==> config.mk <==
export PLATFORM = asap7
export DESIGN_NAME = key_scan_ctrl_flat
export DESIGN_NICKNAME = d
export VERILOG_FILES = /design/src/rtl/key_scan_ctrl_if.sv /design/src/rtl/key_scan_ctrl.sv /design/src/flat_wrapper.sv
export SDC_FILE = /design/constraint.sdc
export NUM_CORES = 1
export LEC_CHECK = 0
export ABC_AREA = 0
export BUFFER_PORTS_ARGS = -buffer_cell BUFx2_ASAP7_75t_R
export CAP_MARGIN = 20
export CORE_MARGIN = 3
export CORE_UTILIZATION = 50
export CORNER = TC
export DETAILED_ROUTE_END_ITERATION = 8
export GPL_TIMING_DRIVEN = 0
export HOLD_SLACK_MARGIN = 5.0
export PLACE_DENSITY = 0.82
export SLEW_MARGIN = 20
export SYNTH_ARGS = -nofsm -noshare
export SYNTH_HDL_FRONTEND = slang
export SYNTH_SLANG_ARGS = --single-unit
==> constraint.sdc <==
# times in ps, capacitances in fF
create_clock -name clk -period 220 [get_ports clk]
set_input_delay 44 -clock clk [delete_from_list [all_inputs] [get_ports clk]]
set_output_delay 44 -clock clk [all_outputs]
set_load 2 [all_outputs]
==> src/rtl/key_scan_ctrl_if.sv <==
// ---------------------------------------------------------------------------
// key_scan_ctrl_if
// Bundles the keyboard scan signals between the SKCTL/matrix side (master)
// and the scan sequencer (slave).
//   scanStb    : one-cycle scan-step strobe, one address per strobe
//   kbdScanEn  : SKCTL keyboard-scan enable
//   debounceEn : SKCTL debounce enable
//   iKR1       : key return, 1 = key at current address pressed
//   iKR2       : shift return, 1 = shift pressed
//   kbdAddr    : current scan address (K0-K5)
//   kbcode     : latched code, MSB = shift
//   keyDown    : 1 while a debounced key is held
//   keyIrq     : one-clk pulse when kbcode is loaded
// ---------------------------------------------------------------------------
interface key_scan_ctrl_if #(
    parameter int SCAN_BITS = 6
);
    logic                 scanStb;
    logic                 kbdScanEn;
    logic                 debounceEn;
    logic                 iKR1;
    logic                 iKR2;
    logic [SCAN_BITS-1:0] kbdAddr;
    logic [SCAN_BITS:0]   kbcode;
    logic                 keyDown;
    logic                 keyIrq;

    modport master (
        output scanStb, kbdScanEn, debounceEn, iKR1, iKR2,
        input  kbdAddr, kbcode, keyDown, keyIrq
    );

    modport slave (
        input  scanStb, kbdScanEn, debounceEn, iKR1, iKR2,
        output kbdAddr, kbcode, keyDown, keyIrq
    );
endinterface

==> src/rtl/key_scan_ctrl.sv <==
// ---------------------------------------------------------------------------
// key_scan_ctrl
// Keyboard scan sequencer: steps the key-matrix scan address, runs the
// two-bit debounce state machine against the compare latch, loads KBCODE
// and raises the keyboard interrupt pulse and key-down status.
//   clk    : system clock
//   nReset : asynchronous active-low reset
//   kbd    : key_scan_ctrl_if slave (strobe/enables/returns in,
//            address/code/status/irq out)
// ---------------------------------------------------------------------------
module key_scan_ctrl #(
    parameter int SCAN_BITS = 6
) (
    input  logic            clk,
    input  logic            nReset,
    key_scan_ctrl_if.slave  kbd
);

    // Encoding matches the SKSTAT-visible debounce state bits.
    typedef enum logic [1:0] {
        IDLE = 2'b00,
        CAND = 2'b01,
        HELD = 2'b11,
        REL  = 2'b10
    } state_t;

    state_t               state_q, state_d;
    logic [SCAN_BITS-1:0] addr_q,  addr_d;
    logic [SCAN_BITS-1:0] comp_q,  comp_d;
    logic [SCAN_BITS:0]   code_q,  code_d;
    logic                 irq_q,   irq_d;

    logic key;
    logic match;

    // key refers to the address being scanned this strobe (pre-increment).
    // With debounce off every address counts as a match.
    assign key   = kbd.iKR1;
    assign match = (addr_q == comp_q) || !kbd.debounceEn;

    always_comb begin
        state_d = state_q;
        addr_d  = addr_q;
        comp_d  = comp_q;
        code_d  = code_q;
        irq_d   = 1'b0;

        if (!kbd.kbdScanEn) begin
            // Disabled scanning parks the sequencer; latched code and
            // compare address are kept.
            addr_d  = '0;
            state_d = IDLE;
        end else if (kbd.scanStb) begin
            addr_d = addr_q + SCAN_BITS'(1);
            unique case (state_q)
                IDLE: begin
                    if (key) begin
                        comp_d = addr_q;
                        if (kbd.debounceEn) begin
                            state_d = CAND;
                        end else begin
                            code_d  = {kbd.iKR2, addr_q};
                            irq_d   = 1'b1;
                            state_d = HELD;
                        end
                    end
                end
                CAND: begin
                    if (match) begin
                        if (key) begin
                            code_d  = {kbd.iKR2, addr_q};
                            irq_d   = 1'b1;
                            state_d = HELD;
                        end else begin
                            state_d = IDLE;
                        end
                    end
                end
                HELD: begin
                    if (match && !key) begin
                        state_d = REL;
                    end
                end
                REL: begin
                    // A returning key during release is a bounce, not a
                    // new press: no reload and no interrupt.
                    if (match) begin
                        state_d = key ? HELD : IDLE;
                    end
                end
                default: state_d = IDLE;
            endcase
        end
    end

    always_ff @(posedge clk or negedge nReset) begin
        if (!nReset) begin
            state_q <= IDLE;
            addr_q  <= '0;
            comp_q  <= '0;
            code_q  <= '0;
            irq_q   <= 1'b0;
        end else begin
            state_q <= state_d;
            addr_q  <= addr_d;
            comp_q  <= comp_d;
            code_q  <= code_d;
            irq_q   <= irq_d;
        end
    end

    assign kbd.kbdAddr = addr_q;
    assign kbd.kbcode  = code_q;
    assign kbd.keyDown = state_q[1];  // HELD (11) and REL (10)
    assign kbd.keyIrq  = irq_q;

endmodule

==> src/flat_wrapper.sv <==
// flat-port wrapper written by rule: the top's interface ports become plain ports
module key_scan_ctrl_flat 
#(
    parameter int SCAN_BITS = 6
)
  (clk, nReset, kbd_scanStb, kbd_kbdScanEn, kbd_debounceEn, kbd_iKR1, kbd_iKR2, kbd_kbdAddr, kbd_kbcode, kbd_keyDown, kbd_keyIrq);
  key_scan_ctrl_if #(.SCAN_BITS(SCAN_BITS)) kbd_i ();
  input  logic clk;
  input  logic nReset;
  input wire logic [$bits(kbd_i.scanStb)-1:0] kbd_scanStb;
  input wire logic [$bits(kbd_i.kbdScanEn)-1:0] kbd_kbdScanEn;
  input wire logic [$bits(kbd_i.debounceEn)-1:0] kbd_debounceEn;
  input wire logic [$bits(kbd_i.iKR1)-1:0] kbd_iKR1;
  input wire logic [$bits(kbd_i.iKR2)-1:0] kbd_iKR2;
  output wire logic [$bits(kbd_i.kbdAddr)-1:0] kbd_kbdAddr;
  output wire logic [$bits(kbd_i.kbcode)-1:0] kbd_kbcode;
  output wire logic [$bits(kbd_i.keyDown)-1:0] kbd_keyDown;
  output wire logic [$bits(kbd_i.keyIrq)-1:0] kbd_keyIrq;
  assign kbd_i.scanStb = kbd_scanStb;
  assign kbd_i.kbdScanEn = kbd_kbdScanEn;
  assign kbd_i.debounceEn = kbd_debounceEn;
  assign kbd_i.iKR1 = kbd_iKR1;
  assign kbd_i.iKR2 = kbd_iKR2;
  assign kbd_kbdAddr = kbd_i.kbdAddr;
  assign kbd_kbcode = kbd_i.kbcode;
  assign kbd_keyDown = kbd_i.keyDown;
  assign kbd_keyIrq = kbd_i.keyIrq;
  key_scan_ctrl #(.SCAN_BITS(SCAN_BITS)) u_core (.clk(clk), .nReset(nReset), .kbd(kbd_i));
endmodule
==> results of run 1 <==
worst max-delay path, stage by stage (launching register included):
cell         delay, ps
DFFASRHQNx1         74
XOR2x2              34
OR4x1               46
OA31x2              41
NOR2x2              24
OA21x2              28
metal layers:
metal	GRT usage [%]	part of all wire, %	vias up
M1	-	-	484
M2	6.894	35	667
M3	6.934	50	93
M4	1.538	12	15
M5	1.119	3.7	0
M6	0	0	0
M7	0	0	-
how the worst min path moves through the flow:
stage,startpoint,endpoint,slack [ps],cells after the start
finish,nReset,u_core.kbd.kbcode[5],14,2
global route,nReset,u_core.kbd.keyIrq,17,2
CTS,nReset,u_core.state_q[0],17,2
detailed placement,nReset,u_core.kbd.kbcode[0],62,1
global placement,nReset,u_core.kbd.kbcode[0],61,1
floorplan,nReset,u_core.comp_q[0],23,0
state kept, by name, indices dropped and copies added, names as in the netlist:
name,count
u_core.kbd.kbdAddr,6
u_core.kbd.kbcode,7
u_core.comp_q,6
u_core.state_q,2
u_core.kbd.keyIrq,1
logic make-up (layout without fill, tap and decap cells):
family / after synthesis / in the layout / synth area share [%]
AND/OR/NAND/NOR: 35 / 35 / 19.11
AO/OA/AOI/OAI: 25 / 25 / 16.32
flip-flops: 22 / 22 / 49.91
buffers and inverters: 20 / 70 / 5.672
XOR/XNOR: 9 / 9 / 8.726
other: 1 / 22 / 0.2618
stage by stage:
stage,setup TNS [ps],power (uW),hold WS [ps],setup slack [ps]
final,-440.4,289.9,14.35,-44.15
after CTS,-409.0,284.0,16.54,-40.42
after global routing,-529.0,300.3,16.60,-47.81
after floorplan,-270.7,197.6,22.84,-31.16
after global placement,-515.8,219.7,61.44,-44.00
after detailed placement,-567.4,221.7,61.51,-48.30
synth_stat cells:
master       instances
AND2x2               4
AND3x1               4
AND5x1               1
AO21x1               3
BUFx2                1
BUFx3                1
DFFASRHQNx1         22
INVx1               18
NAND2x1             11
NOR2x2               1
OA211x2              1
OA21x2              16
OA22x2               1
OA31x2               1
OAI21x1              3
OR2x2                1
OR3x1               10
OR4x1                3
TIEHIx1              1
XNOR2x2              5
XOR2x1               1
XOR2x2               3
placed cells by master, fill, tap and decap left out, drive strengths merged, types with 4 or more instances in the layout:
cell type,instances
BUF,51
DFFASRHQN,22
TIEHI,22
INV,19
OA21,16
NAND2,11
OR3,10
XNOR2,5
AND3,4
AND2,4
XOR2,4
layout make-up:
| type | instances | area [um^2] | area share, % |
|---|---|---|---|
| flip-flops and latches | 22 | 8.340 | 35.42 |
| clock buffers | 3 | 0.2187 | 0.9288 |
| clock inverters | 1 | 0.07290 | 0.3096 |
| inverters | 18 | 0.9623 | 4.087 |
| well taps | 40 | 1.166 | 4.954 |
| multi-input cells | 69 | 7.523 | 31.95 |
| plain buffers | 1 | 0.07290 | 0.3096 |
| tie cells | 22 | 0.9623 | 4.087 |
| repair buffers | 47 | 4.228 | 17.96 |
repair_timing:
| item | in CTS | in global routing |
|---|---|---|
| pin swaps | 4 | 6 |
| gates cloned | 0 | 0 |
| hold buffers | 1 | 0 |
| hold endpoints to repair | 22 | 0 |
| endpoints found under the setup margin | 24 | 20 |
| gates resized for setup | 18 | 8 |
| setup buffers | 19 | 6 |
power by group through the flow:
| stage | clock network, uW | registers [uW] | logic [uW] |
|---|---|---|---|
| 2_1_floorplan | 0 | 129 | 68.4 |
| 3_3_place_gp | 0 | 131 | 89.2 |
| 3_5_place_dp | 0 | 131 | 90.9 |
| 4_1_cts | 53.8 | 126 | 104 |
| 5_1_grt | 56.8 | 127 | 117 |
| 6_report | 53.6 | 126 | 110 |
==> flow_summary.json, run 1 <==
{
  "drt_iter0_drc": 30,
  "p_leak_uw": 0.01963,
  "drt-total-wl_um": 383,
  "netSwitchingFraction_pct": 33.48,
  "ys_seq_elements": 22,
  "dr.pass1.iters": 2,
  "drive_above_1_share_pct": 50.82,
  "ant_nets": 0,
  "power_density_nw_per_um2": 12310,
  "worstReg2RegStart": "u_core.comp_q[3]",
  "critPathKind": "flip-flop to flip-flop",
  "synth_cells": 112,
  "power.switching_uw": 97.07,
  "comb_power_share_pct": 38.1,
  "critPathCaptureType": "flip-flop",
  "grt_overflow_total": 0,
  "cts_tree": "built",
  "fillers": 152,
  "finalSetupViolCount": 16,
  "ys_seq_area_share_pct": 49.91,
  "crit_start": "u_core.comp_q[3]",
  "drc_errors": 0,
  "syn_to_final_growth_pct": 40.92,
  "m4WireLength_um": 45,
  "io_buffers": 21,
  "r2r_cells": 5,
  "violations": "negative setup slack",
  "critPathArrivalTime_ps": 298,
  "rsz0062_at_grt": "true",
  "fin_crit_ps": 264.2,
  "status": "finished, violations left",
  "dr_total_vias": 1259,
  "cell_internal_pwr_uw": 192.8,
  "dieArea_um2": 138.8,
  "postLayoutCoreUtil_pct": 76.18,
  "h-tree-depth": 1,
  "io_pins": 22,
  "post_drt_wl_per_cell_um": 1.717,
  "clk_latency_ps": 49,
  "max_freq_mhz": 3786,
  "grt_pass1_wl_um": 605,
  "clkSlewWorstSetupHoldPaths_ps": 39,
  "synth.avg_cell_area_um2": 0.1492,
  "maxSlewViolCount": 0,
  "synth_top_area_share_pct": 49.91,
  "grt_pass1_vias": 1213,
  "grt_use_total_pct": 3.391,
  "layout.nets": 191,
  "r2r-end": "u_core.kbd.kbcode[0]",
  "rows": 20,
  "synth-warning-count": 1,
  "die-width_um": 11.78,
  "endpoint": "u_core.kbd.kbcode[0]",
  "routed_via_density": 5.646,
  "cp-start-kind": "flip-flop",
  "pwr-share-seq_pct": 43.4,
  "hold_class": "primary input to asynchronous set/reset pin",
  "fin_skew_ps": 4.530,
  "dp.cells": 194,
  "fin_ws_ps": -44.15,
  "cts_buffers": 3,
  "maxCapViolCount": 0,
  "finalHoldViolCount": 0,
  "grt_max_degree": 23,
  "relSlewSlack_pct": 69.35,
  "dr_wl_m3_um": 191,
  "cp_max_fo": 8,
  "start_util_pct": 54.06,
  "synth_cell_types": 22,
  "core_um2": 30.91,
  "ff2ff_setup_slack_ps": -44,
  "chipHeight_um": 11.78,
  "syn_area_um2": 16.71,
  "crit_required_ps": 254,
  "clockPowerShare_pct": 18.5,
  "insertedDiodeCount": 0,
  "design_area_um2": 23.55,
  "fin_cells": 223,
  "synth_area_leaders": "DFFASRHQNx1, OA21x2, NAND2x1",
  "place_area_um2": 20.38,
  "hpwl_um": 280.2,
  "peakVddDrop_v": 0.008253,
  "cts_root_buffer": "BUFx2",
  "synth_top_area_cell": "DFFASRHQNx1",
  "min_period_over_period_pct": 120.1,
  "worst_pin_slew_ps": 98.09,
  "wirelength_m2_um": 133,
  "gp_congestion": 0.5082,
  "cts_buffer_depth": 2,
  "clock_sinks": 22
}
No activity file was read; power rests on OpenSTA's default activity.
==> run 2: changes to the inputs <==
--- a/config.mk
+++ b/config.mk
@@ -10,3 +10,3 @@
 export CAP_MARGIN = 20
-export CORE_MARGIN = 3
+export CORE_MARGIN = 1.2
 export CORE_UTILIZATION = 50
--- a/constraint.sdc
+++ b/constraint.sdc
@@ -4,2 +4,2 @@
 set_output_delay 44 -clock clk [all_outputs]
-set_load 2 [all_outputs]
+set_load 1 [all_outputs]
==> run 2 against run 1 <==
- the run still ends with negative setup slack unresolved
- cell area is 1.4% lower
- utilization is 1.0 points lower
- clock skew hardly changed
- count of clock-buffer cells in the layout stayed put
- flip-flop and latch count stayed put
- largest power group unchanged
- highest routed layer unchanged
==> flow_summary.json, run 2 (synthesis results as in run 1) <==
{
  "dr.pass1.iters": 2,
  "cts_root_buffer": "BUFx2",
  "h-tree-depth": 1,
  "fin_crit_ps": 258.2,
  "grt_use_total_pct": 5.926,
  "die-width_um": 8.180,
  "worst_pin_slew_ps": 96.30,
  "wirelength_m2_um": 115,
  "hold_class": "primary input to asynchronous set/reset pin",
  "place_area_um2": 20.38,
  "path_buf_inv": 1,
  "grt_overflow_total": 0,
  "drive_above_1_share_pct": 48.89,
  "cts_tree": "built",
  "clk_latency_ps": 48,
  "grt_pass1_wl_um": 514,
  "peakVddDrop_v": 0.007881,
  "finalSetupViolCount": 16,
  "min_period_over_period_pct": 117.4,
  "maxSlewViolCount": 0,
  "postLayoutCoreUtil_pct": 75.14,
  "power_density_nw_per_um2": 11980,
  "cp-start-kind": "flip-flop",
  "crit_family": "compound AO/OA/AOI/OAI gates",
  "grt_max_degree": 23,
  "post-place-ws_ps": -46.19,
  "fin_setup_tns_ps": -365.8,
  "start_util_pct": 54.06,
  "relSlewSlack_pct": 69.91,
  "clkSlewWorstSetupHoldPaths_ps": 36,
  "dieArea_um2": 66.91,
  "fin_ws_ps": -38.24,
  "layout_commonest_cell": "BUFx3",
  "r2r_cells": 6,
  "insertedDiodeCount": 0,
  "drt_iter0_drc": 14,
  "design_area_um2": 23.23,
  "crit_chain": "XOR2x2, OR4x1, BUFx3, OA21x2, OA211x2, OA22x2",
  "finalHoldViolCount": 0,
  "largest_reg_flops": 7,
  "chipHeight_um": 8.180,
  "cts_buffers": 3,
  "cpMaxStageDelayCell": "DFFASRHQNx1",
  "dr_wl_m3_um": 175,
  "critPathArrivalTime_ps": 304,
  "drt-total-wl_um": 340,
  "cp_max_fo": 2,
  "post_drt_wl_per_cell_um": 1.545,
  "critPathCaptureType": "flip-flop",
  "crit_required_ps": 266,
  "cts_buffer_depth": 2,
  "routed_via_density": 5.700,
  "violations": "negative setup slack",
  "dr_total_vias": 1254,
  "grt_pass1_vias": 1196,
  "fin_skew_ps": 4.560,
  "critPathKind": "flip-flop to flip-flop",
  "maxCapViolCount": 0,
  "core_um2": 30.91,
  "max_freq_mhz": 3872,
  "status": "finished, violations left",
  "clock_sinks": 22,
  "m4WireLength_um": 30,
  "rows": 20,
  "rsz0062_at_grt": "true",
  "path_depth": 6,
  "p_leak_uw": 0.01885,
  "syn_to_final_growth_pct": 39.00,
  "ant_nets": 0,
  "hpwl_um": 222.7,
  "max_stage_delay_ps": 72,
  "io_pins": 22,
  "gp_congestion": 0.5228,
  "drc_errors": 0,
  "final_cell_mix": "BUFx3, DFFASRHQNx1, TIEHIx1",
  "io_buffers": 21,
  "layout.nets": 189
}
-- run 2: cell types whose count changed in the layout (fill, tap and decap cells not counted), sizes merged --
cell | previous run | this run
BUF | 51 | 49
INV | 19 | 18
-- run 2: path summary, 6_finish.rpt --
path	start	to	slack (ps)
max	u_core.kbd.kbdAddr[2]	u_core.state_q[0]	-38
min	nReset	u_core.kbd.kbcode[0]	18
max reg2reg	u_core.kbd.kbdAddr[2]	u_core.state_q[0]	-38
min reg2reg	u_core.kbd.kbcode[3]	u_core.kbd.kbcode[3]	69
max in group asynchronous	nReset	u_core.comp_q[4]	176
min in group clk	kbd_debounceEn	u_core.state_q[0]	29
-- run 2: what timing repair did --
item | in CTS | in global routing
hold buffers | 1 | 0
pin swaps | 6 | 7
setup buffers | 14 | 9
endpoints found under the setup margin | 23 | 19
hold endpoints to repair | 9 | 0
resized for setup | 5 | 16
-- run 2: worst reg2reg max path, delay by kind of cell (launching register included) --
family	cells	stage delay [ps]
DFF	1	72
buffers and inverters	1	24
AOI/OAI and AO/OA	3	84
and+or+nand+nor	1	42
xor gates and xnor gates	1	34
-- run 2: report_power, final --
| group | switching, uW | leakage [uW] | internal (uW) |
|---|---|---|---|
| Clock | 34.1 | 0.000205 | 14.3 |
| Combinational | 43.6 | 0.0150 | 60.1 |
| Sequential | 11.2 | 0.00366 | 115 |
| Total | 88.9 | 0.0189 | 189 |
-- run 2: cell type report --
cell class | count | area [um^2]
clock buffer | 3 | 0.2187
buffer | 1 | 0.07290
multi-input combinational | 69 | 7.523
timing repair buffer | 45 | 3.980
fill | 146 | 7.684
sequential | 22 | 8.340
inverter | 18 | 0.9623
tie | 22 | 0.9623
tap | 40 | 1.166
-- run 2: per-stage QoR --
step / std cells / hold WS, ps / total power [uW]
2_1_floorplan: 133 / 22.84 / 193.5
3_3_place_gp: 194 / 60.39 / 214.0
3_5_place_dp: 194 / 61.32 / 215.8
4_1_cts: 211 / 19.95 / 269.5
5_1_grt: 220 / 18.66 / 288.0
6_report: 220 / 17.87 / 278.3
-- run 2: routing by layer --
layer | global-route usage (%) | vias to the layer above | share of wire (%)
M7 | 0 | - | 0
M6 | 0 | 0 | 0
M5 | 2.482 | 0 | 5.3
M4 | 1.535 | 15 | 8.8
M3 | 13.08 | 93 | 51
M2 | 11.73 | 668 | 34
M1 | - | 478 | -
==> run 3: changes to the inputs <==
ABC_AREA = unset   (was 0)
CORE_UTILIZATION = 55   (was 50)
PLACE_DENSITY = 0.85   (was 0.82)
clock period = 260 ps   (was 220 ps; I/O delays follow)
==> run 3 against run 2 <==
- the flow now finishes without violations
- sequential share of layout area is 3.0 points higher
- die area down 6.5%
- non-clock buffer count decreased by 15
- routed wire length down 9.1%
- power decreased by 13%
- sequential power shrank 15%
- register-to-register slack better by 41 ps
- utilization rose by 1.4 points
- worst hold slack worse by 11 ps
- global-route usage is 0.51 points higher
- flip-flop and latch count unchanged
- clock skew decreased by 0.39 ps
- critical path type unchanged
==> flow_summary.json, run 3 (synthesis results as in run 1) <==
{
  "cp_max_fo": 2,
  "drt_iter0_drc": 18,
  "critPathArrivalTime_ps": 304,
  "layout_commonest_cell": "BUFx2",
  "r2r-end": "u_core.state_q[0]",
  "grt_overflow_total": 0,
  "worstReg2RegStart": "u_core.comp_q[2]",
  "start_util_pct": 59.72,
  "fin_crit_ps": 257.7,
  "grt_pass1_wl_um": 505,
  "clk_latency_ps": 48,
  "cts_buffer_depth": 2,
  "worst_pin_slew_ps": 94.17,
  "dr_total_vias": 1182,
  "clock_sinks": 22,
  "r2r_cells": 6,
  "finalSetupViolCount": 0,
  "cts_buffers": 3,
  "crit_start": "u_core.comp_q[2]",
  "drc_errors": 0,
  "relSlewSlack_pct": 70.57,
  "maxSlewViolCount": 0,
  "die-width_um": 7.911,
  "dr.pass1.iters": 2,
  "postLayoutCoreUtil_pct": 76.55,
  "cpMaxStageDelayCell": "DFFASRHQNx1",
  "routed_via_density": 5.794,
  "layout.nets": 174,
  "io_pins": 22,
  "syn_to_final_growth_pct": 28.18,
  "chipHeight_um": 7.911,
  "drive_above_1_share_pct": 41.57,
  "fin_skew_ps": 4.168,
  "cp-start-kind": "flip-flop",
  "gp_congestion": 0.5068,
  "p_leak_uw": 0.01486,
  "post_drt_wl_per_cell_um": 1.515,
  "largest_reg_flops": 7,
  "h-tree-depth": 1,
  "endpoint": "u_core.state_q[0]",
  "dr_wl_m3_um": 160,
  "final_cell_mix": "BUFx2, DFFASRHQNx1, TIEHIx1",
  "rsz0062_at_grt": "true",
  "max_freq_mhz": 3881,
  "grt_max_degree": 23,
  "max_stage_delay_ps": 73,
  "fillers": 132,
  "grt_use_total_pct": 6.431,
  "cts_root_buffer": "BUFx2",
  "drt-total-wl_um": 309,
  "crit_family": "compound AO/OA/AOI/OAI gates",
  "status": "finished clean",
  "holdWs_ps": 6.944,
  "finalHoldViolCount": 0,
  "maxCapViolCount": 0,
  "power_density_nw_per_um2": 11240,
  "grt_pass1_vias": 1139,
  "peakVddDrop_v": 0.006372,
  "insertedDiodeCount": 0,
  "cts_tree": "built",
  "core_um2": 27.98,
  "critPathKind": "flip-flop to flip-flop",
  "io_buffers": 21,
  "crit_chain": "XOR2x2, OR4x1, BUFx3, OA21x2, OA211x2, OA22x2",
  "path_depth": 6,
  "m4WireLength_um": 31,
  "hold_buffers": 0,
  "path_buf_inv": 1,
  "dieArea_um2": 62.58,
  "min_period_over_period_pct": 99.11,
  "critPathCaptureType": "flip-flop",
  "ant_nets": 0,
  "hpwl_um": 230.4,
  "hold_class": "primary input to asynchronous set/reset pin",
  "rows": 19,
  "ff2ff_setup_slack_ps": 2,
  "clkSlewWorstSetupHoldPaths_ps": 37,
  "wirelength_m2_um": 101,
  "crit_required_ps": 307
}
-- run 3: cell types whose count changed in the layout (fill, tap and decap cells not counted), moves of 2 or more --
cell    previous run  this run
BUFx2             21        25
BUFx3             23         9
BUFx6f             5         0
INVx1             13        18
INVx3              2         0
-- run 3: worst reg2reg max path: cells and delay by family, from the launching register on --
kind            cells  stage delay (ps)
buf+inv             1               24
simple gates        1               44
xor+xnor            1               32
flops               1               73
compound gates      3               83
-- run 3: how the worst min path moves through the flow --
stage,startpoint,end,slack [ps]
final,nReset,u_core.comp_q[5],7
after global routing,nReset,u_core.comp_q[5],8
after CTS,nReset,u_core.comp_q[0],9
after detailed placement,nReset,u_core.comp_q[5],69
after global placement,nReset,u_core.comp_q[5],68
after floorplan,nReset,u_core.comp_q[0],31
-- run 3: area by class of cell --
type | instances | area (um^2) | area share, %
plain buffers | 2 | 0.1604 | 0.7488
clock buffers | 4 | 0.3937 | 1.838
inverters | 18 | 0.7873 | 3.676
multi-input cells | 69 | 7.436 | 34.72
flip-flops and latches | 22 | 8.340 | 38.94
well taps | 38 | 1.108 | 5.174
tie cells | 22 | 0.9623 | 4.493
repair buffers | 29 | 2.231 | 10.42
-- run 3: per-layer routing --
layer	vias to the layer above	part of all wire, %	GRT usage, %
M1	449	-	-
M2	629	33	13.25
M3	86	52	13.85
M4	18	10	1.708
M5	0	4.9	2.451
M6	0	0	0
M7	-	0	0
-- run 3: timing repair --
| action | 4_1_cts | 5_1_grt |
|---|---|---|
| endpoints found under the setup margin | 7 | 13 |
| endpoints found under the hold margin | 0 | 0 |
| pin swaps | 2 | 7 |
| setup buffers | 6 | 2 |
| resized for setup | 0 | 1 |
-- run 3: metrics by stage --
step	TNS (ps)	worst slack [ps]	total power [uW]	area, um^2	cells
after floorplan	0	6.069	163.7	17.63	133
after global placement	-52.71	-6.550	181.3	20.27	192
after detailed placement	-86.65	-10.18	182.9	20.27	192
after CTS	0	2.339	239.1	21.18	202
after global routing	-9.256	-2.483	249.7	21.42	204
final	0	2.304	240.8	21.42	204
-- run 3: power by group --
group / switching [uW] / leakage [uW] / internal, uW / total [uW]
combinational: 33.8 / 0.0108 / 44.7 / 78.5
sequential: 10.1 / 0.00366 / 97.3 / 107
clock: 30.1 / 0.000443 / 24.8 / 54.9
total: 74.1 / 0.0149 / 167 / 241
